### src/rtl/mem_port_arbiter_pkg.sv
// Shared types for the IF/D memory port arbiter: FSM state and transaction owner.
// Default sizing matches the rv32i core (32-bit address/data).
package mem_port_arbiter_pkg;

    typedef enum logic {ARB_IDLE, ARB_WAIT} arb_state_e;
    typedef enum logic {OWN_IF, OWN_D}      arb_owner_e;

    localparam int ARB_ADDR_W     = 32;
    localparam int ARB_DATA_W     = 32;
    localparam int ARB_STARVE_MAX = 4;

endpackage

### src/rtl/mem_port_arbiter_if.sv
// Bundle of the IF requester, D requester and memory-side signals of the arbiter.
// slave = arbiter view, master = environment view (requesters plus memory).
interface mem_port_arbiter_if #(
    parameter int ADDR_W = 32,
    parameter int DATA_W = 32
);
    logic                  if_req;
    logic [ADDR_W-1:0]     if_addr;
    logic                  if_gnt;
    logic                  if_rvalid;
    logic [DATA_W-1:0]     if_rdata;

    logic                  d_req;
    logic                  d_we;
    logic [ADDR_W-1:0]     d_addr;
    logic [DATA_W-1:0]     d_wdata;
    logic [DATA_W/8-1:0]   d_be;
    logic                  d_gnt;
    logic                  d_rvalid;
    logic [DATA_W-1:0]     d_rdata;

    logic                  mem_req;
    logic                  mem_we;
    logic [ADDR_W-1:0]     mem_addr;
    logic [DATA_W-1:0]     mem_wdata;
    logic [DATA_W/8-1:0]   mem_be;
    logic                  mem_gnt;
    logic                  mem_rvalid;
    logic [DATA_W-1:0]     mem_rdata;

    logic                  arb_err;

    modport slave (
        input  if_req, if_addr,
        output if_gnt, if_rvalid, if_rdata,
        input  d_req, d_we, d_addr, d_wdata, d_be,
        output d_gnt, d_rvalid, d_rdata,
        output mem_req, mem_we, mem_addr, mem_wdata, mem_be,
        input  mem_gnt, mem_rvalid, mem_rdata,
        output arb_err
    );

    modport master (
        output if_req, if_addr,
        input  if_gnt, if_rvalid, if_rdata,
        output d_req, d_we, d_addr, d_wdata, d_be,
        input  d_gnt, d_rvalid, d_rdata,
        input  mem_req, mem_we, mem_addr, mem_wdata, mem_be,
        output mem_gnt, mem_rvalid, mem_rdata,
        input  arb_err
    );

endinterface

### src/rtl/mem_port_arbiter_pick.sv
// Winner select between IF and D requesters: D has priority unless IF is being starved.
// Latency: combinational. Backpressure: none here; the caller gates with mem_gnt.
module mem_arb_pick
    import mem_port_arbiter_pkg::*;
(
    input  logic       if_req,
    input  logic       d_req,
    input  logic       starve,
    output logic       pick_valid,
    output arb_owner_e pick_owner
);

    assign pick_valid = if_req | d_req;
    assign pick_owner = (d_req && !(if_req && starve)) ? OWN_D : OWN_IF;

endmodule

### src/rtl/mem_port_arbiter.sv
// Shares one single-port memory between IF and D requesters, one transaction in flight.
// Latency: grant same cycle as mem_gnt, response same cycle as mem_rvalid; issue spacing >= 2 cycles.
// Backpressure: mem_gnt=0 holds mem_req asserted and re-arbitrates every cycle; no grant while waiting.
module mem_port_arbiter
    import mem_port_arbiter_pkg::*;
#(
    parameter int ADDR_W     = ARB_ADDR_W,
    parameter int DATA_W     = ARB_DATA_W,
    parameter int STARVE_MAX = ARB_STARVE_MAX
) (
    input  logic               clk,
    input  logic               rst_n,
    mem_port_arbiter_if.slave  bus
);

    localparam int SW = $clog2(STARVE_MAX + 1);

    arb_state_e    state;
    arb_owner_e    owner;
    arb_owner_e    pick_owner;
    logic [SW-1:0] streak;
    logic          arb_err_q;
    logic          pick_valid;
    logic          starve;
    logic          issue;
    logic          pick_d;
    logic          waiting;

    assign starve = (streak == SW'(STARVE_MAX));

    mem_arb_pick u_pick (
        .if_req     (bus.if_req),
        .d_req      (bus.d_req),
        .starve     (starve),
        .pick_valid (pick_valid),
        .pick_owner (pick_owner)
    );

    assign issue   = (state == ARB_IDLE) && pick_valid;
    assign waiting = (state == ARB_WAIT);
    assign pick_d  = (pick_owner == OWN_D);

    // Memory fields are zeroed whenever nothing is being offered.
    assign bus.mem_req   = issue;
    assign bus.mem_we    = issue && pick_d && bus.d_we;
    assign bus.mem_addr  = !issue ? '0 : (pick_d ? bus.d_addr : bus.if_addr);
    assign bus.mem_wdata = (issue && pick_d) ? bus.d_wdata : '0;
    assign bus.mem_be    = !issue ? '0 : (pick_d ? bus.d_be : '1);

    assign bus.if_gnt    = issue && bus.mem_gnt && !pick_d;
    assign bus.d_gnt     = issue && bus.mem_gnt && pick_d;

    assign bus.if_rvalid = waiting && bus.mem_rvalid && (owner == OWN_IF);
    assign bus.d_rvalid  = waiting && bus.mem_rvalid && (owner == OWN_D);
    assign bus.if_rdata  = bus.mem_rdata;
    assign bus.d_rdata   = bus.mem_rdata;
    assign bus.arb_err   = arb_err_q;

    always_ff @(posedge clk or negedge rst_n) begin
        if (!rst_n) begin
            state     <= ARB_IDLE;
            owner     <= OWN_IF;
            streak    <= '0;
            arb_err_q <= 1'b0;
        end else begin
            case (state)
                ARB_IDLE: begin
                    // A response with nothing outstanding is dropped and flagged.
                    if (bus.mem_rvalid) arb_err_q <= 1'b1;
                    if (issue && bus.mem_gnt) begin
                        owner <= pick_owner;
                        state <= ARB_WAIT;
                        if (pick_d && bus.if_req)
                            streak <= starve ? streak : streak + SW'(1);
                        else
                            streak <= '0;
                    end
                end
                ARB_WAIT: begin
                    if (bus.mem_rvalid) state <= ARB_IDLE;
                end
            endcase
        end
    end

endmodule

### src/flat_wrapper.sv
// flat-port wrapper written by rule: the top's interface ports become plain ports
module mem_port_arbiter_flat import mem_port_arbiter_pkg::*;
#(
    parameter int ADDR_W     = ARB_ADDR_W,
    parameter int DATA_W     = ARB_DATA_W,
    parameter int STARVE_MAX = ARB_STARVE_MAX
)
  (clk, rst_n, bus_if_req, bus_if_addr, bus_if_gnt, bus_if_rvalid, bus_if_rdata, bus_d_req, bus_d_we, bus_d_addr, bus_d_wdata, bus_d_be, bus_d_gnt, bus_d_rvalid, bus_d_rdata, bus_mem_req, bus_mem_we, bus_mem_addr, bus_mem_wdata, bus_mem_be, bus_mem_gnt, bus_mem_rvalid, bus_mem_rdata, bus_arb_err);
  mem_port_arbiter_if #(.ADDR_W(ADDR_W), .DATA_W(DATA_W)) bus_i ();
  input  logic clk;
  input  logic rst_n;
  input wire logic [$bits(bus_i.if_req)-1:0] bus_if_req;
  input wire logic [$bits(bus_i.if_addr)-1:0] bus_if_addr;
  output wire logic [$bits(bus_i.if_gnt)-1:0] bus_if_gnt;
  output wire logic [$bits(bus_i.if_rvalid)-1:0] bus_if_rvalid;
  output wire logic [$bits(bus_i.if_rdata)-1:0] bus_if_rdata;
  input wire logic [$bits(bus_i.d_req)-1:0] bus_d_req;
  input wire logic [$bits(bus_i.d_we)-1:0] bus_d_we;
  input wire logic [$bits(bus_i.d_addr)-1:0] bus_d_addr;
  input wire logic [$bits(bus_i.d_wdata)-1:0] bus_d_wdata;
  input wire logic [$bits(bus_i.d_be)-1:0] bus_d_be;
  output wire logic [$bits(bus_i.d_gnt)-1:0] bus_d_gnt;
  output wire logic [$bits(bus_i.d_rvalid)-1:0] bus_d_rvalid;
  output wire logic [$bits(bus_i.d_rdata)-1:0] bus_d_rdata;
  output wire logic [$bits(bus_i.mem_req)-1:0] bus_mem_req;
  output wire logic [$bits(bus_i.mem_we)-1:0] bus_mem_we;
  output wire logic [$bits(bus_i.mem_addr)-1:0] bus_mem_addr;
  output wire logic [$bits(bus_i.mem_wdata)-1:0] bus_mem_wdata;
  output wire logic [$bits(bus_i.mem_be)-1:0] bus_mem_be;
  input wire logic [$bits(bus_i.mem_gnt)-1:0] bus_mem_gnt;
  input wire logic [$bits(bus_i.mem_rvalid)-1:0] bus_mem_rvalid;
  input wire logic [$bits(bus_i.mem_rdata)-1:0] bus_mem_rdata;
  output wire logic [$bits(bus_i.arb_err)-1:0] bus_arb_err;
  assign bus_i.if_req = bus_if_req;
  assign bus_i.if_addr = bus_if_addr;
  assign bus_if_gnt = bus_i.if_gnt;
  assign bus_if_rvalid = bus_i.if_rvalid;
  assign bus_if_rdata = bus_i.if_rdata;
  assign bus_i.d_req = bus_d_req;
  assign bus_i.d_we = bus_d_we;
  assign bus_i.d_addr = bus_d_addr;
  assign bus_i.d_wdata = bus_d_wdata;
  assign bus_i.d_be = bus_d_be;
  assign bus_d_gnt = bus_i.d_gnt;
  assign bus_d_rvalid = bus_i.d_rvalid;
  assign bus_d_rdata = bus_i.d_rdata;
  assign bus_mem_req = bus_i.mem_req;
  assign bus_mem_we = bus_i.mem_we;
  assign bus_mem_addr = bus_i.mem_addr;
  assign bus_mem_wdata = bus_i.mem_wdata;
  assign bus_mem_be = bus_i.mem_be;
  assign bus_i.mem_gnt = bus_mem_gnt;
  assign bus_i.mem_rvalid = bus_mem_rvalid;
  assign bus_i.mem_rdata = bus_mem_rdata;
  assign bus_arb_err = bus_i.arb_err;
  mem_port_arbiter #(.ADDR_W(ADDR_W), .DATA_W(DATA_W), .STARVE_MAX(STARVE_MAX)) u_core (.clk(clk), .rst_n(rst_n), .bus(bus_i));
endmodule
### config.mk
export PLATFORM = asap7
export DESIGN_NAME = mem_port_arbiter_flat
export DESIGN_NICKNAME = d
export VERILOG_FILES = /design/src/rtl/mem_port_arbiter_pkg.sv /design/src/rtl/mem_port_arbiter_if.sv /design/src/rtl/mem_port_arbiter_pick.sv /design/src/rtl/mem_port_arbiter.sv /design/src/flat_wrapper.sv
export SDC_FILE = /design/constraint.sdc
export NUM_CORES = 1
export LEC_CHECK = 0
export BUFFER_PORTS_ARGS = -buffer_cell BUFx2_ASAP7_75t_R
export CAP_MARGIN = 20
export CELL_PAD_IN_SITES_DETAIL_PLACEMENT = 1
export CELL_PAD_IN_SITES_GLOBAL_PLACEMENT = 1
export CORE_UTILIZATION = 20
export CORNER = BC
export CTS_BUF_LIST = BUFx8_ASAP7_75t_R
export CTS_CLUSTER_DIAMETER = 30
export DETAILED_ROUTE_END_ITERATION = 16
export GPL_TIMING_DRIVEN = 0
export PLACE_DENSITY = 0.81
export REMOVE_ABC_BUFFERS = 1
export SLEW_MARGIN = 40
export SYNTH_ARGS = -nofsm -noshare
export SYNTH_HDL_FRONTEND = slang
export SYNTH_SLANG_ARGS = --single-unit
export TNS_END_PERCENT = 10
### constraint.sdc
# times in ps, capacitances in fF
create_clock -name clk -period 210 [get_ports clk]
set_clock_uncertainty 15 [all_clocks]
set_input_delay 42 -clock clk [delete_from_list [all_inputs] [get_ports clk]]
set_output_delay 42 -clock clk [all_outputs]
set_load 10 [all_outputs]
==> After elaboration in Yosys (flattened, before gate mapping) <==
Cells that the tools add are included.
{ "op_classes": {"n_addsub": 1, "eq_ne": 2, "muxes": 11, "bitwise": 3, "reduce_logical": 17} }
{ "op_table": {"columns": ["cell", "count"], "rows": [
  ["$mux 32", 3],
  ["$logic_and 1x1->1", 12],
  ["$mux 4", 2],
  ["$mux 3", 2],
  ["$reduce_and 2->1", 2],
  ["$add 3x1->3 const B", 1],
  ["$eq 3x3->1 const B", 1],
  ["$mux 1", 3],
  ["$reduce_and 3->1", 1],
  ["$logic_not 1->1", 2],
  ["$ne 2x2->1 const B", 1],
  ["$not 1->1", 2],
  ["$pmux 1 s2", 1],
  ["$or 1x1->1", 1]
]} }
{ "word_totals": {"reg_bits": 6, "inputBits": 139, "out_inout_bits": 139, "elab_cells": 38} }

==> Logic depth before layout (Yosys ltp) <==
Gate-level depths: netlist of the first run.
{ "logic_depth": {"depth_word": 8, "ltp_mapped": 5, "ltp_nobuf": 4} }

==> Modules after synthesis <==
A second synthesis of the first run with hierarchy kept.
{ "unflattened": {"hier_cells": 250, "area_unflattened_um2": 22.803} }
{ "modules_own_cells": {"columns": ["module", "instances", "cells_per_inst", "area_per_inst_um2", "seq_area_each_um2"], "rows": [
  ["mem_port_arbiter", 1, 247, 22.541, 2.274],
  ["mem_arb_pick", 1, 3, 0.262, 0.000]
]} }

==> Least setup slack after synthesis of the first run <==
No wires, ideal clock.
{ "synth_path": {"path_kind": "register to output", "from": "reg u_core.streak[0]", "to": "out bus_mem_wdata[10]", "t_arrival_ps": 161.5, "required_time_ps": 153.0, "setup_slack_ps": -8.5, "path_stages_with_launch": 5, "n_path_buf": 1, "path_cell_list": "DFFASRHQNx1 NAND2x1 OA31x2 BUFx2 AND3x1"} }
{ "synth_between": {"elab_chain_len": 7} }
{ "synth_rtl": {"columns": ["item", "line", "text"], "rows": [
  ["start: declaration", "mem_port_arbiter.sv:21", "logic [SW-1:0] streak;"],
  ["start signal: assignment", "mem_port_arbiter.sv:74", "streak <= starve ? streak : streak + SW'(1);"],
  ["$eq 3x3->1", "mem_port_arbiter.sv:29", "assign starve = (streak == SW'(STARVE_MAX));"],
  ["$logic_and 1x1->1", "mem_port_arbiter_pick.sv:14", "assign pick_owner = (d_req && !(if_req && starve)) ? OWN_D : OWN_IF;"],
  ["$logic_not 1->1", "mem_port_arbiter_pick.sv:14", null],
  ["$logic_and 1x1->1", "mem_port_arbiter_pick.sv:14", null],
  ["$mux 1", "mem_port_arbiter_pick.sv:14", null],
  ["$logic_and 1x1->1", "mem_port_arbiter.sv:47", "assign bus.mem_wdata = (issue && pick_d) ? bus.d_wdata : '0;"],
  ["$mux 32", "mem_port_arbiter.sv:47", null],
  ["end: declaration", "flat_wrapper.sv:28", "output wire logic [$bits(bus_i.mem_wdata)-1:0] bus_mem_wdata;"]
]} }
Every way passes these cells.

==> Worst setup path in the final report of the first run <==
{ "layout_path": {"from": "reg u_core.streak[1]", "to": "out bus_mem_addr[31]"} }
{ "layout_between": {"elab_chain_len": 7} }
{ "layout_rtl": {"columns": ["item", "line", "text"], "rows": [
  ["$eq 3x3->1", "mem_port_arbiter.sv:29", null],
  ["$logic_and 1x1->1", "mem_port_arbiter_pick.sv:14", null],
  ["$logic_not 1->1", "mem_port_arbiter_pick.sv:14", null],
  ["$logic_and 1x1->1", "mem_port_arbiter_pick.sv:14", null],
  ["$mux 1", "mem_port_arbiter_pick.sv:14", null],
  ["$mux 32 (2 in a row)", "mem_port_arbiter.sv:46", "assign bus.mem_addr = !issue ? '0 : (pick_d ? bus.d_addr : bus.if_addr);"],
  ["end: declaration", "flat_wrapper.sv:27", "output wire logic [$bits(bus_i.mem_addr)-1:0] bus_mem_addr;"]
]} }
Every way passes these cells.

==> metrics.md, run 1 <==
| Metric | Value |
|---|---|
| Routed Antenna Nets | `0` |
| Worst path required time | `153 ps` |
| Slew margin rel. | `0.8089` |
| CTS tree | `done` |
| Layout fillers | `757` |
| Share of post-route cells with drive strength above 1 | `0.8886` |
| Clk sink count | `6` |
| Clock power frac | `0.105` |
| Cell area after layout | `44.69 µm²` |
| Worst-case register-to-register setup slack | `19 ps` |
| Peak VDD IR | `0.006272 V` |
| Detailed Route WL | `1507 µm` |
| Crit Path Class | `reg2out` |
| Syn Area/Cell | `0.09641 µm²` |
| Sequential cell area fraction in the yosys report | `0.09325` |
| Initial Utilization | `0.2050` |
| Ys flop type | `DFFASRHQNx1` |
| Worst R2R Path Depth | `5` |
| FF-to-FF End | `u_core.streak[1]$_DFFE_PN0P_` |
| IO Count | `278` |
| Core Area | `119.0 µm²` |
| Area growth syn-to-layout | `83.21%` |
| Final Max Slew Viols | `0` |
| Cells after Synth | `253` |
| Dpl cells | `437` |
| Post-Syn Area | `24.39 µm²` |
| Crit path DAT | `195 ps` |
| Worst r2r src | `u_core.state$_DFF_PN0_` |
| Non-Filler Instances | `475` |
| Final design utilization | `0.3756` |
| RD Place Congestion | `0.5927` |
| Final nets | `536` |
| Syn. warnings | `1` |
| Fin crit period | `252.4 ps` |
| Vias in the first global route | `3183` |
| WL/cell | `3.173 µm` |
| CP max FO | `9` |
| Clock transition at path regs | `7 ps` |
| Comb pwr share | `0.821` |
| Worst skew pair latency | `31 ps` |
| Port Buf Inserts | `181` |
| CP Capture Type | `primary output` |
| Die area | `170.1 µm²` |
| Failing checks | `setup timing` |
| Crit path launch type | `flop` |
| Vias per inst | `6.425` |
| Die X | `13.04 µm` |
| Reg power frac | `0.074` |
| Root buffer cell | `BUFx8` |
| Largest net degree at the start of global routing | `21` |
| 1st-pass router iterations | `2` |
| Pint | `0.3977 mW` |
| Vias | `3052` |
| Slew @ Worst Pin | `61.15 ps` |
| Post-synth ARST share | `1.000` |
| Endpoints failing setup | `74` |
| Max Cap Viol | `0` |
| Fmax | `3962 MHz` |
| Global-route wire length before repair | `2078 µm` |
| Ant diodes | `0` |
| Clock buffer depth | `2` |
| # DRC | `0` |
| Post-Place Setup Slack | `-112.6 ps` |
| Psw | `0.3697 mW` |
| # H-tree levels | `1` |
| Final Hold Viols | `0` |
| Status | `finished, violations left` |
| P_leak | `33.78 nW` |
| DR iter-0 viols | `8` |
| Synth cell types | `19` |
| Area after DPL | `33.43 µm²` |
| Clock buffer count from CTS | `3` |
| Period utilisation layout | `1.202` |
| Switch share | `0.4818` |
| Rows | `40` |
| Tot GR Track Use | `0.1042` |
| GRT Residual Overflow | `0` |
| Die H | `13.04 µm` |
| Setup WS post-layout | `-42.37 ps` |
| Worst hold path type | `in2async` |
| Detailed Place HPWL | `995.9 µm` |
| Pwr per Cell Area | `17170 nW/µm²` |
| RSZ-0062 raised after global routing | `true` |
| WHS | `4.438 ps` |
| Yosys reg bits | `6` |
==> kinds of logic after synthesis <==
| logic type | count (synthesis) | synth area share |
|---|---|---|
| compound gates | 49 | 0.2116 |
| buf+inv | 89 | 0.2875 |
| other cells | 1 | 0.001793 |
| flops | 6 | 0.09325 |
| simple gates | 108 | 0.4059 |
==> metal layers <==
metal / wire length, µm / up-vias / track usage
M5: 100 / 37 / 0.03393
M6: 55 / 8 / 0.04026
M3: 554 / 298 / 0.1767
M7: 0 / - / 0
M4: 356 / 150 / 0.1195
M1: - / 1075 / -
M2: 440 / 1484 / 0.1679
==> worst max path at each step <==
stage,from,endpoint,slack [ps]
2_1_floorplan,u_core.state$_DFF_PN0_,bus_if_gnt,-90
3_3_place_gp,u_core.state$_DFF_PN0_,bus_if_gnt,-110
3_5_place_dp,u_core.state$_DFF_PN0_,bus_if_gnt,-113
4_1_cts,u_core.streak[0]$_DFFE_PN0P_,bus_mem_addr[7],-42
5_1_grt,u_core.streak[1]$_DFFE_PN0P_,bus_mem_addr[31],-47
6_report,u_core.streak[1]$_DFFE_PN0P_,bus_mem_addr[31],-42
==> worst max-delay path, cell delays in order (launching register included) <==
cell	delay, ps
DFFASRHQNx1	54
BUFx3	21
AO31x2	20
BUFx6f	16
AND2x2	16
OA21x2	16
BUFx6f	16
==> power by group through the flow <==
stage / clock network, mW / registers, mW / logic, mW
detailed placement: 0 / 0.0723 / 0.428
finish: 0.0804 / 0.0568 / 0.630
global route: 0.0833 / 0.0572 / 0.649
global placement: 0 / 0.0711 / 0.425
CTS: 0.0809 / 0.0566 / 0.629
floorplan: 0 / 0.0687 / 0.315
==> registers in the layout, summed over array words and instances (netlist names) <==
register and count:
u_core.owner 1, u_core.state 1, u_core.streak 3, u_core.bus.arb_err 1
==> Yosys cell counts (2+ instances only) <==
| library cell | instances | share of area |
|---|---|---|
| BUFx6f | 4 | 0.024 |
| AND3x2 | 20 | 0.084 |
| BUFx2 | 72 | 0.22 |
| AND2x2 | 66 | 0.24 |
| OA21x2 | 39 | 0.16 |
| NAND2x1 | 2 | 0.0072 |
| AND2x4 | 2 | 0.012 |
| AO21x1 | 7 | 0.025 |
| DFFASRHQNx1 | 6 | 0.093 |
| INVx1 | 7 | 0.013 |
| BUFx3 | 4 | 0.014 |
| BUFx12f | 2 | 0.022 |
| AND3x1 | 16 | 0.057 |
==> area by class of cell <==
cell class	instances	area, µm²	share of cell area
Timing Repair inverter	1	0.05832	0.001305
Multi-Input combinational cell	170	17.85	0.3993
Sequential cell	6	2.274	0.05090
Clock buffer	3	0.5249	0.01175
Tie cell	6	0.2624	0.005873
Timing Repair Buffer	202	21.01	0.4701
Tap cell	80	2.333	0.05220
Inverter	7	0.3791	0.008483
==> repair_timing <==
item	in CTS	in global routing
endpoints found under the hold margin	6	0
resized for setup	228	5
setup endpoints to repair	79	74
cloned	14	1
hold buffers	1	0
setup buffers	19	0
pin swaps	46	3
==> layout by cell type (no fill, tap or decap), drive strengths merged <==
cell,instances
TIEHI,6
AND2,68
AO31,2
BUF,205
NAND2,3
OA21,40
AND5,1
AO21,7
DFFASRHQN,6
AND3,36
INV,8
OA31,11
AND4,1
OAI21,1
==> metrics by stage <==
stage,setup TNS (ps),power (mW)
after floorplan,-4461,0.3834
final,-2692,0.7675
after global placement,-6412,0.4961
after global routing,-3033,0.7898
after CTS,-2622,0.7669
after detailed placement,-6587,0.5006
(Power assumes the default switching activity.)
==> run 2, diff against run 1 <==
--- a/config.mk
+++ b/config.mk
@@ -9,13 +9,14 @@
 export CAP_MARGIN = 20
 export CELL_PAD_IN_SITES_DETAIL_PLACEMENT = 1
 export CELL_PAD_IN_SITES_GLOBAL_PLACEMENT = 1
-export CORE_UTILIZATION = 20
+export CORE_ASPECT_RATIO = 2
+export CORE_UTILIZATION = 18
 export CORNER = BC
 export CTS_BUF_LIST = BUFx8_ASAP7_75t_R
 export CTS_CLUSTER_DIAMETER = 30
 export DETAILED_ROUTE_END_ITERATION = 16
 export GPL_TIMING_DRIVEN = 0
-export PLACE_DENSITY = 0.81
+export PLACE_DENSITY = 0.77
 export REMOVE_ABC_BUFFERS = 1
 export SLEW_MARGIN = 40
 export SYNTH_ARGS = -nofsm -noshare
==> constraint.sdc (replaced) <==
# times in ps, capacitances in fF
create_clock -name clk -period 220 [get_ports clk]
set_clock_uncertainty 15 [all_clocks]
set_input_delay 44 -clock clk [delete_from_list [all_inputs] [get_ports clk]]
set_output_delay 44 -clock clk [all_outputs]
set_load 10 [all_outputs]
==> run 2 against run 1 <==
Net effect: the flow still finishes with violations (setup timing); sequential share of layout area up 0.081 points; non-clock buffer count down 5; power down 10%; cell count up 5.9%.
==> metrics.md, run 2 (synthesized netlist as in run 1, its figures left out) <==
| Metric | Value |
|---|---|
| Status | `finished, violations left` |
| Failing checks | `setup timing` |
| Crit path DAT | `206 ps (+11 ps)` |
| Setup WS post-layout | `-45.17 ps (-2.802 ps)` |
| CP delay by family, top | `buffers and inverters` |
| Biggest register | `u_core.streak` |
| Vias per inst | `5.849 (-9.0%)` |
| Fin crit period | `265.2 ps` |
| P_leak | `32.46 nW (-3.9%)` |
| Slew @ Worst Pin | `69.42 ps (+8.266 ps)` |
| Crit-path max cell delay | `49 ps (-6 ps)` |
| Detailed Place HPWL | `994.4 µm (-0.15%)` |
| Final Max Slew Viols | `0 (unchanged)` |
| Critical path's slowest cell | `DFFASRHQNx1` |
| Peak VDD IR | `0.002770 V (-56%)` |
| Clock buffer count from CTS | `3 (unchanged)` |
| Die H | `18.46 µm (+42%)` |
| Clock transition at path regs | `7 ps (about the same)` |
| WP buf/inv | `3 (unchanged)` |
| Die X | `10.23 µm (-22%)` |
| Most common cell after layout, fill and taps aside | `BUFx2` |
| Period utilisation layout | `1.205` |
| WHS | `6.705 ps (+2.266 ps)` |
| Initial Utilization | `0.1847 (-0.02037)` |
| Tot GR Track Use | `0.08561 (-0.01855)` |
| Final Hold Viols | `0 (unchanged)` |
| IO Count | `278 (unchanged)` |
| Vias in the first global route | `3070 (-3.6%)` |
| Largest register FFs | `3 (unchanged)` |
| Share of post-route cells with drive strength above 1 | `0.8825 (-0.006101)` |
| Vias | `2942 (-3.6%)` |
| WL/cell | `2.805 µm (-12%)` |
| Worst skew pair latency | `31 ps (about the same)` |
| Slew margin rel. | `0.7831 (-0.02583)` |
| RD Place Congestion | `0.5422 (-8.5%)` |
| Endpoints failing setup | `72 (-2.7%)` |
| Routed Antenna Nets | `0 (unchanged)` |
| Final nets | `524 (-2.2%)` |
| DR iter-0 viols | `66 (+58)` |
| Largest net degree at the start of global routing | `21 (unchanged)` |
| Clock buffer depth | `2 (unchanged)` |
| Worst path required time | `161 ps (+8 ps)` |
| # H-tree levels | `1 (unchanged)` |
| Port Buf Inserts | `181 (unchanged)` |
| RSZ-0062 raised after global routing | `true` |
| Fmax | `3771 MHz` |
| Clk sink count | `6 (unchanged)` |
| Final design utilization | `0.3330 (-0.04261)` |
| Area growth syn-to-layout | `80.34%` |
| Core Area | `132.1 µm² (+11%)` |
| Pwr per Cell Area | `15620 nW/µm² (-9.0%)` |
| Most frequent cells in the layout | `108 x BUFx2, 80 x BUFx6f, 66 x AND2x2, 40 x OA21x2, 18 x AND3x2` |
| 1st-pass router iterations | `4 (+2)` |
| Crit path launch type | `flop` |
| Worst hold path type | `in2async` |
| CP max FO | `9 (unchanged)` |
| # DRC | `0 (unchanged)` |
| Detailed Route WL | `1411 µm (-6.4%)` |
| Crit-path most repeated cell | `BUFx6f` |
| Setup TNS | `-2739 ps (-46.77 ps)` |
| Worst path cell trace | `BUFx6f > AND2x4 > AO31x2 > BUFx6f > AND2x2 > OA21x2 > BUFx6f` |
| CP Capture Type | `primary output` |
| GRT Residual Overflow | `0 (unchanged)` |
| Ant diodes | `0 (unchanged)` |
| Max Cap Viol | `0 (unchanged)` |
| Root buffer cell | `BUFx8` |
| Rows | `60 (+50%)` |
| CTS tree | `done` |
| Crit Path Class | `reg2out` |
| Global-route wire length before repair | `1916 µm (-7.8%)` |
| Die area | `188.9 µm² (+11%)` |
run 2: worst reg2reg max path, stage delays in order (launching register included):
cell and delay [ps]:
DFFASRHQNx1 63, OA21x2 43, NAND2x1 35, AO21x1 19, AO21x1 15
run 2: cell type report:
type                    count  area, µm²
inverters                   7     0.3208
repair buffers            197      20.35
tie cells                   6     0.2624
flip-flops and latches      6      2.274
well taps                 120      3.499
multi-input cells         164      16.75
clock buffers               3     0.5249
fillers                   812      88.11
run 2: report_power, final:
| part | total (mW) | internal [mW] | switching (mW) |
|---|---|---|---|
| logic | 0.553 | 0.251 | 0.302 |
| registers | 0.0571 | 0.0462 | 0.0110 |
| clock network | 0.0775 | 0.0613 | 0.0162 |
run 2: path summary, 6_finish.rpt:
kind	from	end	cells past startpoint	slack, ps
worst max register to register	u_core.state$_DFF_PN0_	u_core.streak[1]$_DFFE_PN0P_	4	17
worst min register to register	u_core.bus.arb_err$_DFFE_PN0P_	u_core.bus.arb_err$_DFFE_PN0P_	2	32
min in group clk	bus_mem_rvalid	u_core.state$_DFF_PN0_	2	9
worst max-delay path	u_core.streak[0]$_DFFE_PN0P_	bus_mem_addr[4]	7	-45
worst min-delay path	rst_n	u_core.state$_DFF_PN0_	2	7
max in group asynchronous	rst_n	u_core.streak[0]$_DFFE_PN0P_	2	174
run 2: routing by layer:
layer	routed length, µm	track usage	part of all wire	vias up
M5	138	0.03796	0.098	46
M4	244	0.06936	0.17	163
M2	408	0.1433	0.29	1400
M3	564	0.1549	0.40	286
M1	-	-	-	1035
M7	1	0	0.00071	-
M6	54	0.03614	0.038	12
run 2: metrics by stage:
step | total power, mW | std cells | setup slack (ps) | instance area, µm²
after detailed placement | 0.4834 | 479 | -86.33 | 34.89
after CTS | 0.6862 | 502 | -47.14 | 43.80
after global routing | 0.7044 | 503 | -50.16 | 43.99
after global placement | 0.4739 | 477 | -98.28 | 34.60
after floorplan | 0.3659 | 176 | -82.14 | 17.90
final | 0.6872 | 503 | -45.17 | 43.99
run 2: repair_timing:
action	CTS	global route
pin swaps	16	5
hold buffers	1	0
gates resized for setup	220	4
hold endpoints to repair	6	0
setup buffers	11	1
gates cloned	8	0
setup endpoints to repair	76	73
==> run 3, diff against run 2 <==
--- a/config.mk
+++ b/config.mk
@@ -10,7 +10,7 @@
 export CELL_PAD_IN_SITES_DETAIL_PLACEMENT = 1
 export CELL_PAD_IN_SITES_GLOBAL_PLACEMENT = 1
 export CORE_ASPECT_RATIO = 2
-export CORE_UTILIZATION = 18
+export CORE_UTILIZATION = 17
 export CORNER = BC
 export CTS_BUF_LIST = BUFx8_ASAP7_75t_R
 export CTS_CLUSTER_DIAMETER = 30
@@ -21,5 +21,7 @@
 export SLEW_MARGIN = 40
 export SYNTH_ARGS = -nofsm -noshare
 export SYNTH_HDL_FRONTEND = slang
+export SYNTH_HIERARCHICAL = 1
+export SYNTH_MINIMUM_KEEP_SIZE = 0
 export SYNTH_SLANG_ARGS = --single-unit
 export TNS_END_PERCENT = 10
==> run 3 against run 2 <==
Net effect: the flow still finishes with violations (setup timing); core utilization down 3.3 points; global-route usage is 0.93 points lower; worst setup slack lost 20 ps; maximum frequency shrank 7.1%; design area shrank 10%; sequential share of layout area rose by 0.58 points; worst hold slack got worse by 0.36 ps; power fell by 22%.
==> metrics.md, run 3 <==
| Metric | Value |
|---|---|
| Status | `finished, violations left` |
| Failing checks | `setup timing` |
| Final design utilization | `0.2996 (-0.03344)` |
| WL/cell | `2.517 µm (-10%)` |
| Crit Path Class | `reg2out` |
| Crit path DAT | `227 ps (+20 ps)` |
| Fin crit period | `285.6 ps (+20.40 ps)` |
| Die X | `10.19 µm (-0.41%)` |
| Worst path required time | `161 ps (about the same)` |
| Tot GR Track Use | `0.07628 (-0.009332)` |
| Port Buf Inserts | `181 (unchanged)` |
| Most common cell after layout, fill and taps aside | `BUFx2` |
| RD Place Congestion | `0.5747 (+6.0%)` |
| # DRC | `0 (unchanged)` |
| Cell area after layout | `39.57 µm² (-10%)` |
| Worst hold path type | `in2async` |
| Top cells by area, synth | `AND2x2 38%, BUFx2 23%, AO21x1 14%` |
| Most frequent cells in the layout | `119 x BUFx2, 92 x AND2x2, 42 x BUFx4f, 37 x AO21x1, 16 x BUFx6f` |
| Global-route wire length before repair | `1700 µm (-11%)` |
| Max Cap Viol | `0 (unchanged)` |
| Initial Utilization | `0.1726 (-0.01203)` |
| Area growth syn-to-layout | `73.53%` |
| Yosys reg bits | `6 (unchanged)` |
| RSZ-0062 raised after global routing | `true` |
| Synth cell types | `23 (+4)` |
| Worst-case register-to-register setup slack | `17 ps (about the same)` |
| 1st-pass router iterations | `2 (-2)` |
| Biggest register | `u_core/streak` |
| Largest net degree at the start of global routing | `38 (+81%)` |
| Clock buffer depth | `2 (unchanged)` |
| Detailed Route WL | `1246 µm (-12%)` |
| Final Max Slew Viols | `0 (unchanged)` |
| Wire length on M4 | `317 µm (+30%)` |
| Ant diodes | `0 (unchanged)` |
| Area after DPL | `34.26 µm² (-1.8%)` |
| Die H | `18.38 µm (-0.45%)` |
| Vias in the first global route | `2803 (-8.7%)` |
| Critical path's slowest cell | `DFFASRHQNx1` |
| Worst skew pair latency | `31 ps (about the same)` |
| Final Hold Viols | `0 (unchanged)` |
| Routed Antenna Nets | `0 (unchanged)` |
| Final nets | `516 (-1.5%)` |
| Slew @ Worst Pin | `70.14 ps (+0.7161 ps)` |
| Worst R2R Path Depth | `7 (+3)` |
| Worst path cell trace | `INVx1 > AND3x1 > AOI21x1 > BUFx6f > BUFx12f > BUFx12f > AND2x4 > AO21x1 > AND2x2 > BUFx6f` |
| Rows | `60 (unchanged)` |
| Worst r2r src | `u_core/streak[1]$_DFFE_PN0P_` |
| Crit-path max cell delay | `42 ps (-7 ps)` |
| Top-area cell type share of the netlist area | `0.3798 (+0.1431)` |
| CTS tree | `done` |
| Sequential cell area fraction in the yosys report | `0.09974 (+0.006499)` |
| Clk sink count | `6 (unchanged)` |
| CP max FO | `8 (-1)` |
| CP Capture Type | `primary output` |
| Root buffer cell | `BUFx8` |
| Crit path from | `u_core/streak[2]$_DFFE_PN0P_` |
| Syn. warnings | `34 (+33)` |
| Core Area | `132.1 µm² (unchanged)` |
| Syn Area/Cell | `0.09121 µm² (-5.4%)` |
| Die area | `187.3 µm² (-0.86%)` |
| FF-to-FF End | `u_core/streak[2]$_DFFE_PN0P_` |
| Length of routed wiring on M2 | `307 µm (-25%)` |
| CP Capture Point | `bus_mem_addr[27]` |
| Fmax | `3502 MHz (-7.1%)` |
| Vias per inst | `5.200 (-11%)` |
| Share of post-route cells with drive strength above 1 | `0.8267 (-0.05584)` |
| Crit path launch type | `flop` |
| Endpoints failing setup | `72 (unchanged)` |
| Setup WS post-layout | `-65.56 ps (-20.40 ps)` |
| Ys flop type | `DFFASRHQNx1` |
| Synth area leader | `AND2x2` |
| # H-tree levels | `1 (unchanged)` |
| Post-synth top cells | `99 x AND2x2, 72 x BUFx2, 37 x AO21x1, 6 x DFFASRHQNx1, 6 x INVx1` |
| DR iter-0 viols | `34 (-48%)` |
| Peak VDD IR | `0.001889 V (-32%)` |
| Vias | `2574 (-13%)` |
| Post-synth ARST share | `1.000 (unchanged)` |
| IO Count | `278 (unchanged)` |
| Period utilisation layout | `1.298 (+0.09271)` |
| Cells after Synth | `250 (-1.2%)` |
| Wire length on M3 | `463 µm (-18%)` |
| Tot Pwr | `0.5389 mW (-22%)` |
| Largest register FFs | `3 (unchanged)` |
| Post-Syn Area | `22.80 µm² (-6.5%)` |
| GRT Residual Overflow | `0 (unchanged)` |
| Count leader, synth | `AND2x2` |
| Clock buffer count from CTS | `3 (unchanged)` |
| P_leak | `28.56 nW (-12%)` |
| Clock transition at path regs | `7 ps (about the same)` |
| Slew margin rel. | `0.7808 (-0.002238)` |
| Detailed Place HPWL | `1056 µm (+6.2%)` |
| Pwr per Cell Area | `13620 nW/µm² (-13%)` |
[run 3: cell count changes in the layout (fill, tap and decap cells not counted), sizes merged, moves of 2 or more]
| cell | before | now |
|---|---|---|
| BUF | 200 | 196 |
| AND3 | 36 | 7 |
| AO21 | 7 | 39 |
| OA21 | 40 | 4 |
| AO31 | 2 | 0 |
| NAND2 | 2 | 0 |
| OA31 | 6 | 0 |
| AND2 | 68 | 100 |
| OR2 | 0 | 2 |
[run 3: area by class of cell]
class                   count  area (µm²)
inverters                   8      0.4082
fillers                   807       92.52
flip-flops and latches      6       2.274
multi-input cells         159       14.94
well taps                 120       3.499
tie cells                   6      0.2624
repair buffers            193       17.66
clock buffers               3      0.5249
[run 3: kinds of logic after synthesis]
| group | synth area share |
|---|---|
| other | 0.001918 |
| DFF | 0.09974 |
| buffers and inverters | 0.2756 |
| and+or+nand+nor | 0.4386 |
| AOI/OAI and AO/OA | 0.1841 |
[run 3: report_power, final]
group	leakage [nW]	internal (mW)	total (mW)	switching (mW)
Combinational	27.4	0.180	0.419	0.239
Clock	0.457	0.0613	0.0773	0.0160
Sequential	0.668	0.0366	0.0429	0.00628
[run 3: critical path: cells and delay by family, from the launching register on]
kind | cells | cell delay, ps
buffers and inverters | 5 | 73
AOI/OAI and AO/OA | 2 | 26
DFF | 1 | 42
and+or+nand+nor | 3 | 49
[run 3: timing repair]
item                                   CTS  global route
gates cloned                             4             0
endpoints found under the hold margin    6             0
setup endpoints to repair               73            74
pin swaps                                7             1
resized for setup                      142             5
hold buffers                             1             0
setup buffers                            4             2
[run 3: metal layers]
metal | track usage | vias to the layer above | part of all wire
M5 | 0.04038 | 28 | 0.093
M7 | 0 | - | 0
M3 | 0.1319 | 270 | 0.37
M1 | - | 969 | -
M2 | 0.1008 | 1163 | 0.25
M4 | 0.09750 | 142 | 0.25
M6 | 0.02576 | 2 | 0.032
[run 3: metrics by stage]
stage	worst slack, ps	std cells	TNS, ps	hold WS [ps]
2_1_floorplan	-70.33	177	-4453	12.10
3_3_place_gp	-136.3	478	-8225	31.30
3_5_place_dp	-57.74	481	-3540	31.79
4_1_cts	-65.68	493	-4175	6.116
5_1_grt	-73.74	495	-4633	6.646
6_report	-65.56	495	-4106	6.342
[run 3: worst min-delay path by stage]
stage                                               from                             end  slack, ps
after floorplan                                    rst_n  u_core/bus.arb_err$_DFFE_PN0P_         12
after global placement    u_core/bus.arb_err$_DFFE_PN0P_  u_core/bus.arb_err$_DFFE_PN0P_         31
after detailed placement  u_core/bus.arb_err$_DFFE_PN0P_  u_core/bus.arb_err$_DFFE_PN0P_         32
after CTS                                          rst_n        u_core/owner$_DFFE_PN0P_          6
after global routing                               rst_n    u_core/streak[1]$_DFFE_PN0P_          7
final                                              rst_n        u_core/owner$_DFFE_PN0P_          6
